### src/rtl/census_disparity_wta.sv
// Census-transform stereo matcher: per pixel, walks disparities 0..dmax one per cycle,
// computes Hamming cost against the right-code history and emits the winner-take-all minimum.
module census_disparity_wta #(
    parameter  int WIDTH      = 320,
    parameter  int HEIGHT     = 240,
    parameter  int CODE_WIDTH = 8,
    parameter  int MAX_DISP   = 16,
    parameter  int DISP_WIDTH = 4,
    localparam int COST_WIDTH = $clog2(CODE_WIDTH + 1)
) (
    input  logic                  clk,
    input  logic                  rst,
    input  logic                  in_valid,
    output logic                  in_ready,
    input  logic [CODE_WIDTH-1:0] census_l,
    input  logic [CODE_WIDTH-1:0] census_r,
    output logic                  out_valid,
    input  logic                  out_ready,
    output logic [DISP_WIDTH-1:0] disparity,
    output logic [COST_WIDTH-1:0] min_cost,
    output logic                  out_eol,
    output logic                  out_eof
);

    localparam int COL_W = (WIDTH  > 1) ? $clog2(WIDTH)  : 1;
    localparam int ROW_W = (HEIGHT > 1) ? $clog2(HEIGHT) : 1;

    typedef enum logic [1:0] {
        IDLE   = 2'd0,
        SEARCH = 2'd1,
        DONE   = 2'd2
    } state_t;

    state_t                r_state;
    logic [CODE_WIDTH-1:0] r_hist [MAX_DISP];
    logic [CODE_WIDTH-1:0] r_cl;
    logic [COL_W-1:0]      r_col;
    logic [ROW_W-1:0]      r_row;
    logic [COL_W-1:0]      r_pix_col;
    logic                  r_pix_eol;
    logic                  r_pix_eof;
    logic [DISP_WIDTH-1:0] r_d;
    logic [DISP_WIDTH-1:0] r_best_d;
    logic [COST_WIDTH-1:0] r_best_cost;
    logic                  r_in_ready;
    logic                  r_out_valid;
    logic [DISP_WIDTH-1:0] r_disparity;
    logic [COST_WIDTH-1:0] r_min_cost;
    logic                  r_out_eol;
    logic                  r_out_eof;

    logic                  w_accept;
    logic                  w_col_last;
    logic                  w_row_last;
    logic [DISP_WIDTH-1:0] w_dmax;
    logic [COST_WIDTH-1:0] w_cost;
    logic [COST_WIDTH-1:0] w_nbest_cost;
    logic [DISP_WIDTH-1:0] w_nbest_d;

    function automatic logic [COST_WIDTH-1:0] popcount(input logic [CODE_WIDTH-1:0] v);
        logic [COST_WIDTH-1:0] c;
        c = '0;
        for (int i = 0; i < CODE_WIDTH; i++) begin
            c = c + COST_WIDTH'(v[i]);
        end
        return c;
    endfunction

    // Candidate cost, running minimum and search bound for the pixel in flight
    always_comb begin
        w_accept   = in_valid & r_in_ready;
        w_col_last = (r_col == COL_W'(WIDTH - 1));
        w_row_last = (r_row == ROW_W'(HEIGHT - 1));
        if (int'(r_pix_col) >= MAX_DISP - 1) begin
            w_dmax = DISP_WIDTH'(MAX_DISP - 1);
        end else begin
            w_dmax = DISP_WIDTH'(r_pix_col);
        end
        w_cost = popcount(r_cl ^ r_hist[r_d]);
        // Strict compare: on a tie the earlier (smaller) disparity stays the winner
        if (w_cost < r_best_cost) begin
            w_nbest_cost = w_cost;
            w_nbest_d    = r_d;
        end else begin
            w_nbest_cost = r_best_cost;
            w_nbest_d    = r_best_d;
        end
    end

    // Right-code history, left-code latch and raster position counters
    always_ff @(posedge clk or posedge rst) begin
        if (rst) begin
            for (int k = 0; k < MAX_DISP; k++) begin
                r_hist[k] <= '0;
            end
            r_cl      <= '0;
            r_col     <= '0;
            r_row     <= '0;
            r_pix_col <= '0;
            r_pix_eol <= 1'b0;
            r_pix_eof <= 1'b0;
        end else if (w_accept) begin
            for (int k = MAX_DISP - 1; k > 0; k--) begin
                r_hist[k] <= r_hist[k-1];
            end
            r_hist[0] <= census_r;
            r_cl      <= census_l;
            r_pix_col <= r_col;
            r_pix_eol <= w_col_last;
            r_pix_eof <= w_col_last & w_row_last;
            if (w_col_last) begin
                r_col <= '0;
                if (w_row_last) begin
                    r_row <= '0;
                end else begin
                    r_row <= r_row + ROW_W'(1);
                end
            end else begin
                r_col <= r_col + COL_W'(1);
            end
        end
    end

    // Control FSM with registered handshake and result outputs
    always_ff @(posedge clk or posedge rst) begin
        if (rst) begin
            r_state     <= IDLE;
            r_d         <= '0;
            r_best_d    <= '0;
            r_best_cost <= {COST_WIDTH{1'b1}};
            r_in_ready  <= 1'b1;
            r_out_valid <= 1'b0;
            r_disparity <= '0;
            r_min_cost  <= '0;
            r_out_eol   <= 1'b0;
            r_out_eof   <= 1'b0;
        end else begin
            case (r_state)
                IDLE: begin
                    if (in_valid) begin
                        r_state     <= SEARCH;
                        r_in_ready  <= 1'b0;
                        r_d         <= '0;
                        r_best_d    <= '0;
                        r_best_cost <= {COST_WIDTH{1'b1}};
                    end
                end
                SEARCH: begin
                    r_best_cost <= w_nbest_cost;
                    r_best_d    <= w_nbest_d;
                    if (r_d == w_dmax) begin
                        r_state     <= DONE;
                        r_out_valid <= 1'b1;
                        r_disparity <= w_nbest_d;
                        r_min_cost  <= w_nbest_cost;
                        r_out_eol   <= r_pix_eol;
                        r_out_eof   <= r_pix_eof;
                    end else begin
                        r_d <= r_d + DISP_WIDTH'(1);
                    end
                end
                DONE: begin
                    if (out_ready) begin
                        r_state     <= IDLE;
                        r_out_valid <= 1'b0;
                        r_in_ready  <= 1'b1;
                    end
                end
                default: begin
                    r_state     <= IDLE;
                    r_out_valid <= 1'b0;
                    r_in_ready  <= 1'b1;
                end
            endcase
        end
    end

    assign in_ready  = r_in_ready;
    assign out_valid = r_out_valid;
    assign disparity = r_disparity;
    assign min_cost  = r_min_cost;
    assign out_eol   = r_out_eol;
    assign out_eof   = r_out_eof;

endmodule

### config.mk
export PLATFORM = ihp-sg13g2
export DESIGN_NAME = census_disparity_wta
export DESIGN_NICKNAME = d
export VERILOG_FILES = /design/src/rtl/census_disparity_wta.sv
export SDC_FILE = /design/constraint.sdc
export NUM_CORES = 1
export LEC_CHECK = 0
export ABC_AREA = 1
export BUFFER_PORTS_ARGS = -buffer_cell sg13g2_buf_2
export CORE_MARGIN = 18
export CORE_UTILIZATION = 60
export CTS_BUF_LIST = sg13g2_buf_4 sg13g2_buf_8
export CTS_CLUSTER_DIAMETER = 120
export CTS_CLUSTER_SIZE = 8
export DETAILED_ROUTE_END_ITERATION = 8
export PLACE_DENSITY = 0.91
export SLEW_MARGIN = 0
export SYNTH_ARGS = -nofsm -noshare
export SYNTH_HDL_FRONTEND = slang
export SYNTH_SLANG_ARGS = --single-unit
### constraint.sdc
create_clock -name clk -period 4.25 [get_ports clk]
set_clock_uncertainty 0.2 [all_clocks]
set_input_delay 0.2125 -clock clk [delete_from_list [all_inputs] [get_ports clk]]
set_output_delay 0.2125 -clock clk [all_outputs]
set_load 0.02 [all_outputs]
Yosys cells after proc, flatten, opt, wreduce, memory -nomap -nowiden:

Cells that the tools add are included.

* word-level logic and storage cells: 93
* ROM bits: 0
* latch bits: 0
* output and inout port bits: 12
* bits in writable memories: 0
* flip-flop bits (word level): 190
* memories kept: 0
* input port bits: 20

* multiply operators: 0
* mux-type cells: 24
* $add $sub $neg: 10
* equality and inequality tests: 9
* bitwise operators: 6
* reductions and logical operators: 9
* div/mod/pow operators: 0
* shift-type cells: 0
* magnitude comparators: 3

Operators with widths (count)
* binary-select mux 8 bit (select 4 bit): 1
* 2-to-1 mux 4 bit: 6
* 2-to-1 mux 8 bit: 3
* case mux 4 bit (2 select lines): 3
* adder 4 x 1 -> 4 bit: 4
* AND reduction 3 bit: 4
* adder 9 x 1 -> 9 bit, second input constant: 1
* equality test 9 bit, second input constant: 1
* greater-or-equal comparator 9 x 4 -> 1 bit, second input constant: 1
* 2-to-1 mux 9 bit: 1
* adder 8 x 1 -> 8 bit, second input constant: 1
* equality test 8 bit, second input constant: 1
* != test 2 bit, second input constant: 4
* bitwise XOR 8 bit: 1
* 2-to-1 mux 2 bit: 3
* case mux 1 bit (3 select lines): 2
* case mux 2 bit (3 select lines): 1
* AND reduction 2 bit: 3
* greater-or-equal comparator 5 bit, second input constant: 1
* NOT 4 -> 5 bit: 1
* adder 3 x 1 -> 4 bit: 1
* adder 4 x 1 -> 4 bit, second input constant: 1
* equality test 4 bit: 1
* less-than comparator 4 bit: 1
* other kinds (9): 14

Logic depth before layout (Yosys ltp):

Gate-level depths: netlist (run 1).

* depth after elaboration: 15
* mapped depth: 34
* depth with buffers taken out: 32

Worst setup path after synthesis (run 1):

No wires, ideal clock.

* path type: reg-to-reg
* start: reg r_d[2]
* end: reg r_disparity[0], in the netlist disparity[0]
* cell stages (with the launch flop): 27
* slack: 1.729 ns
* setup time: 0.117 ns
* clock period less this slack: 2.521 ns
* required time: 3.933 ns
* arrival: 2.204 ns
* path buffers: 4
* path through: dfrbpq_1 -> buf_16 -> inv_8 -> buf_8 -> buf_8 -> nand2_1 -> nand3_1 -> o21ai_1 -> nand2_1 -> nand3_1 -> nand2_1 -> xnor2_1 -> nand3_1 -> nand3_1 -> nand3_1 -> and2_2 -> xnor2_1 -> xnor2_1 -> nand3_1 -> nand2_2 -> nand2_2 -> a21oi_2 -> nand2_2 -> buf_8 -> nand3_1 -> nand3_1 -> nand2_2

* word-level cells in the longest chain between the ends: 14
* elaborated cells on any way between the ends: 16
* those cells by class: add/sub (7); order compare (1); eq/ne (1); mux (4); bitwise (2); reduce/logical (1)

RTL lines
* start: declaration: RTL line 42 `logic [DISP_WIDTH-1:0] r_d;`
* start signal: assignment: RTL line 159 `r_d <= r_d + DISP_WIDTH'(1);`
* NOT 4 -> 5 bit (implied by the code): RTL line 79 `w_cost = popcount(r_cl ^ r_hist[r_d]);`
* binary-select mux 8 bit (select 4 bit): RTL line 79
* 2-to-1 mux 8 bit (implied by the code) (2 in a row): RTL line 79
* bitwise XOR 8 bit: RTL line 79
* adder 1 x 1 -> 2 bit: RTL line 64 `c = c + COST_WIDTH'(v[i]);`
* adder 2 x 1 -> 3 bit: RTL line 64
* adder 3 x 1 -> 4 bit: RTL line 64
* adder 4 x 1 -> 4 bit (4 in a row): RTL line 64
* less-than comparator 4 bit: RTL line 81 `if (w_cost < r_best_cost) begin`
* 2-to-1 mux 4 bit: RTL line 81
* end signal: assignment: RTL line 154 `r_disparity <= w_nbest_d;`
* end: declaration: RTL line 47 `logic [DISP_WIDTH-1:0] r_disparity;`

Parallel ways exist; a longest one is shown, timed or not. The select of a mux whose other input is x is not followed.
A chain may end at the register's enable or synchronous reset.

Worst setup path in the final report (run 1):

Same ends and word-level chain as after synthesis.

==> metrics.yaml, run 1 <==
cts:
  cts_resized: 0
  post-cts-setup-buffers: 0
  clock_latency_ps: 310
  path_clk_slew_ps: 30
  numCtsBuffers: 49
  cts-root-buf: "buf_8"
  cts_tree: "built"
  cts_buffer_depth: 3
  cts_hold_buf: 18
  htreeDepth: 5
  clkSinkCount: 190
routing:
  drc_errors: 0
  metal4_length_um: 1250
  metal2Wirelength_um: 15700
  ant_nets: 0
  drt-pass1-iter-count: 4
  vias: 7532
  vias_per_cell: 6.32
  wl_metal3_um: 11800
  drt-initial-drc-count: 510
  wl_per_cell_um: 24.2
  wl_um: 28800
status:
  violations: "fanout limit"
  status: "finished, violations left"
final_layout:
  syn2layout_area_growth_pct: 10.4
  post_route_cells_drive_above_1_share_pct: 11.0
  antenna_cells: 0
  layout.cells.non_filler: 1191
  final_nets: 1211
critical_path:
  cp_max_fo: 8
  r2r_slack_ps: 510
  crit_type: "reg -> reg"
  r2r_cells: 34
  cpPeakStageDelay_ps: 310
  cp-end-kind: "flip-flop"
  r2r_start: "r_d[2]"
  cp.required_ps: 4240
  crit_path_start_kind: "flip-flop"
  cp-startpoint: "r_d[2]"
  critical_path_arrival_ps: 3730
  crit_path_top_delay_cell: "dfrbpq_1"
  crit_top_cell: "nand2_2"
  cp_top_family: "simple AND/OR/NAND/NOR gates"
  cp_num_buf_inv: 5
  r2r-end: "disparity[0]"
floorplan:
  rows: 44
  start_util_pct: 60.8
  die_w_um: 204
  die_area_um2: 41700
  top_level_ports: 32
  nWellTaps: 0
  core_area_um2: 27900
  die_h_um: 204
sta:
  min_period_over_period_pct: 88.0
  fin_crit_ps: 3740
  hold_violations: 0
  setup-violations-final: 0
  worst_pin_slew_ps: 412
  maxSlewViolCount: 0
  rsz0062_at_grt: "no"
  setup_tns_ps: 0
  fmax_ghz: 0.267
  drv_fanout: 1
  max-slew-margin-rel_pct: 83.6
global_routing:
  antenna_found_initial: 0
  grt_pass1_wl_um: 47000
  grt_max_degree: 17
  track_usage_pct: 9.36
  grt-ovfl-total: 0
  grt_pass1_vias: 7425
yosys:
  synth.cell_area_um2: 17000
  synth_top_cell_by_area: "dfrbpq_1"
  seq_area_frac_synth_pct: 54.8
  syn_inst: 1041
  yosys_register_bits: 190
  synth.area.top_cells: "dfrbpq_1, nand2_1, o21ai_1, a21oi_1, nand3_1"
  ys_warn_count: 1
  synth_nets: 1061
  synth_top_area_share_pct: 54.8
  syn-mean-instance-area_um2: 16.3
  synth_cell_types: 32
placed_design:
  place_inst: 1122
  numPortBuffers: 31
  dp_hpwl_um: 21000
  globalplace.congestion: 0.461
worst_hold_path:
  hp-class: "in -> async"
flow_run:
  drv_cap: 0
==> worst reg2reg max path: cells and delay by family (launching register included) <==
family                 cells  stage delay [ps]
and+or+nand+nor           28             2100
AOI/OAI and AO/OA          1               80
DFF                        1              310
buffers and inverters      5              940
==> sequential cells by signal, summed over array words and instances (netlist names) <==
signal       count
r_hist         128
r_col            9
r_pix_col        9
r_cl             8
r_row            8
disparity        4
min_cost         4
r_best_cost      4
r_best_d         4
r_d              4
r_state          2
in_ready         1
out_eof          1
out_eol          1
out_valid        1
r_pix_eof        1
r_pix_eol        1
==> cell usage after synthesis, drive strengths merged <==
library cell and number:
nand2 215, dfrbpq 190, inv 123, o21ai 104, nor2 90, a21oi 86, nand3 72, buf 55
mux2 34, xnor2 17, a221oi 12, nor3 10, xor2 7, nand2b 6, a22oi 5, nand4 5
and2 3, nor2b 2, nor4 2, a21o 1, nand3b 1, or2 1
==> through the flow <==
step | setup WS (ps) | utilization (%) | hold WS (ps) | area (um2)
floorplan | 406 | - | 60.5 | 17000
CTS | 555 | 67.2 | 28.7 | 18800
global route | 149 | 67.2 | 29.1 | 18800
detailed placement | 594 | 61.9 | 73.9 | 17300
finish | 511 | 67.2 | 44.4 | 18800
global placement | 819 | 61.9 | 71.0 | 17300
==> layout make-up <==
cell class | count | area (um2)
Clock buffer | 49 | 1160
Clock inverter | 2 | 10.9
Fill cell | 1223 | 9180
Inverter | 123 | 700
Multi-Input combinational cell | 673 | 6250
Sequential cell | 190 | 9310
Timing Repair Buffer | 154 | 1340
==> how the worst max path moves through the flow <==
stage,endpoint,slack (ps),cells past startpoint
global placement,disparity[0],820,30
finish,disparity[0],510,34
detailed placement,disparity[0],590,34
CTS,disparity[0],550,33
floorplan,disparity[0],410,1
global route,disparity[0],150,33
==> kinds of logic (layout without fill, tap and decap cells) <==
logic type | after synthesis | after routing | share of synthesized area (%)
mux | 34 | 34 | 3.63
compound gates | 208 | 208 | 11.7
flops | 190 | 190 | 54.8
buf+inv | 178 | 328 | 8.49
xor+xnor | 24 | 24 | 2.05
simple gates | 407 | 407 | 19.4
==> layout by cell type (no fill, tap or decap) <==
| cell type | instances |
|---|---|
| nand4_1 | 5 |
| and2_2 | 1 |
| nor2b_1 | 2 |
| and2_1 | 2 |
| xor2_1 | 7 |
| nand3b_1 | 1 |
| a22oi_1 | 5 |
| inv_2 | 3 |
| or2_1 | 1 |
| nand2_2 | 34 |
| xnor2_1 | 17 |
| a221oi_1 | 12 |
| inv_1 | 120 |
| nor3_1 | 10 |
| nor4_1 | 2 |
| buf_2 | 33 |
| o21ai_1 | 104 |
| nand3_1 | 72 |
| mux2_1 | 34 |
| nand2_1 | 181 |
| a21o_1 | 1 |
| a21oi_1 | 83 |
| dfrbpq_1 | 190 |
| buf_8 | 49 |
| nand2b_1 | 6 |
| inv_8 | 2 |
| dlygate4sd3_1 | 18 |
| a21oi_2 | 3 |
| nor2_1 | 84 |
| buf_1 | 103 |
| nor2_2 | 6 |
==> metal layers <==
metal | global-route usage, % | up-vias | part of all wire, %
Metal5 | 0 | - | 0.20
Metal2 | 25.1 | 3436 | 54
Metal4 | 0.0961 | 8 | 4.3
Metal1 | - | 3836 | -
Metal3 | 13.6 | 252 | 41
Power of run 1 is left out: the tool's default activity adds up to more than one toggle a clock period on the data nets, which glitch-free logic cannot reach.
==> inputs of run 2 (changes only) <==
==> constraint.sdc (replaced) <==
create_clock -name clk -period 4.25 [get_ports clk]
set_clock_uncertainty 0.2 [all_clocks]
set_input_delay 0.425 -clock clk [delete_from_list [all_inputs] [get_ports clk]]
set_output_delay 0.425 -clock clk [all_outputs]
set_load 0.02 [all_outputs]
==> metrics.yaml, run 2 (synthesis gave the netlist of run 1 again) <==
placed_design:
  globalplace.congestion: 0.457
  pre_cts_slack_ps: 557
  numPortBuffers: 31
  place_inst: 1120
  place_area_um2: 17300
  dp_hpwl_um: 20900
status:
  status: "finished, violations left"
  violations: "fanout limit"
final_layout:
  layout_common_cells: "dfrbpq_1, nand2_1, inv_1, o21ai_1, buf_1"
  final_common_cell: "dfrbpq_1"
  largest_register_ff_count: 128
  final_nets: 1191
  syn2layout_area_growth_pct: 8.55
  antenna_cells: 0
  reg_top3: "r_hist x128, r_col x9, r_pix_col x9"
  finalInstanceArea_um2: 18500
  layout.cells.non_filler: 1171
  largest-register: "r_hist"
  post_route_cells_drive_above_1_share_pct: 11.0
routing:
  ant_nets: 0
  vias_per_cell: 6.48
  drt-initial-drc-count: 565
  wl_per_cell_um: 24.9
  drc_errors: 0
  vias: 7583
  wl_um: 29200
  drt-pass1-iter-count: 5
sta:
  setup-violations-final: 0
  fin_crit_ps: 3810
  fmax_ghz: 0.263
  max-slew-margin-rel_pct: 86.5
  setup_ws_ps: 443
  worst_pin_slew_ps: 339
  rsz0062_at_grt: "no"
  hold_violations: 0
  setup_tns_ps: 0
  drv_fanout: 1
  min_period_over_period_pct: 89.6
  maxSlewViolCount: 0
critical_path:
  cp_num_buf_inv: 5
  cp.required_ps: 4240
  cp_top_family: "simple AND/OR/NAND/NOR gates"
  critical_path_arrival_ps: 3800
  crit_path_top_delay_cell: "dfrbpq_1"
  cp-end-kind: "flip-flop"
  cp_max_fo: 8
  crit_type: "reg -> reg"
  cpPeakStageDelay_ps: 290
  crit_path_start_kind: "flip-flop"
cts:
  cts_tree: "built"
  cts_buffer_depth: 3
  cts_resized: 0
  path_clk_slew_ps: 30
  numCtsBuffers: 49
  cts_hold_buf: 0
  post-cts-setup-buffers: 0
  cts-root-buf: "buf_8"
  clkSinkCount: 190
  htreeDepth: 5
  clock_latency_ps: 310
floorplan:
  rows: 44
  core_area_um2: 27900
  top_level_ports: 32
  die_w_um: 204
  nWellTaps: 0
  die_area_um2: 41700
  die_h_um: 204
  start_util_pct: 60.8
global_routing:
  track_usage_pct: 9.40
  antenna_found_initial: 0
  grt_pass1_wl_um: 46800
  grt_max_degree: 17
  grt-ovfl-total: 0
  grt_pass1_vias: 7347
flow_run:
  drv_cap: 0
worst_hold_path:
  hp-class: "in -> reg"
## run 2: area by class of cell
type	count	area, um2
Multi-Input combinational cell	673	6250
Sequential cell	190	9310
Clock buffer	49	1160
Timing Repair Buffer	134	1030
Inverter	123	700
Clock inverter	2	10.9
Fill cell	1280	9490
## run 2: metal layers
layer	part of all wire (%)	wire length [um]	track usage (%)	vias up
Metal5	0.12	34	0	-
Metal4	6.0	1750	0.246	6
Metal3	41	12000	13.5	316
Metal2	53	15400	25.2	3459
Metal1	-	-	-	3802
## run 2: path summary, 6_finish.rpt
| kind | startpoint | endpoint | slack (ps) | cells after the start |
|---|---|---|---|---|
| worst max register to register | r_d[2] | r_best_d[3] | 440 | 32 |
| worst max-delay path | r_d[2] | r_best_d[3] | 440 | 32 |
| max in group asynchronous | rst | r_hist[115] | 2500 | 6 |
| worst min-delay path | census_r[2] | r_hist[122] | 80 | 3 |
| min in group asynchronous | rst | r_hist[95] | 290 | 2 |
| worst min register to register | r_hist[25] | r_hist[17] | 90 | 2 |
## run 2: stage by stage
stage	util, %	hold WS [ps]
floorplan	-	60.5
global placement	61.9	71.7
detailed placement	61.9	75.2
CTS	66.0	69.3
global route	66.0	56.6
finish	66.0	84.2
## run 2: worst min-delay path, cell delays in order
cell and delay, ps:
buf_2 60, nand2_1 30, o21ai_1 40
Power of run 2 is left out for the same reason.
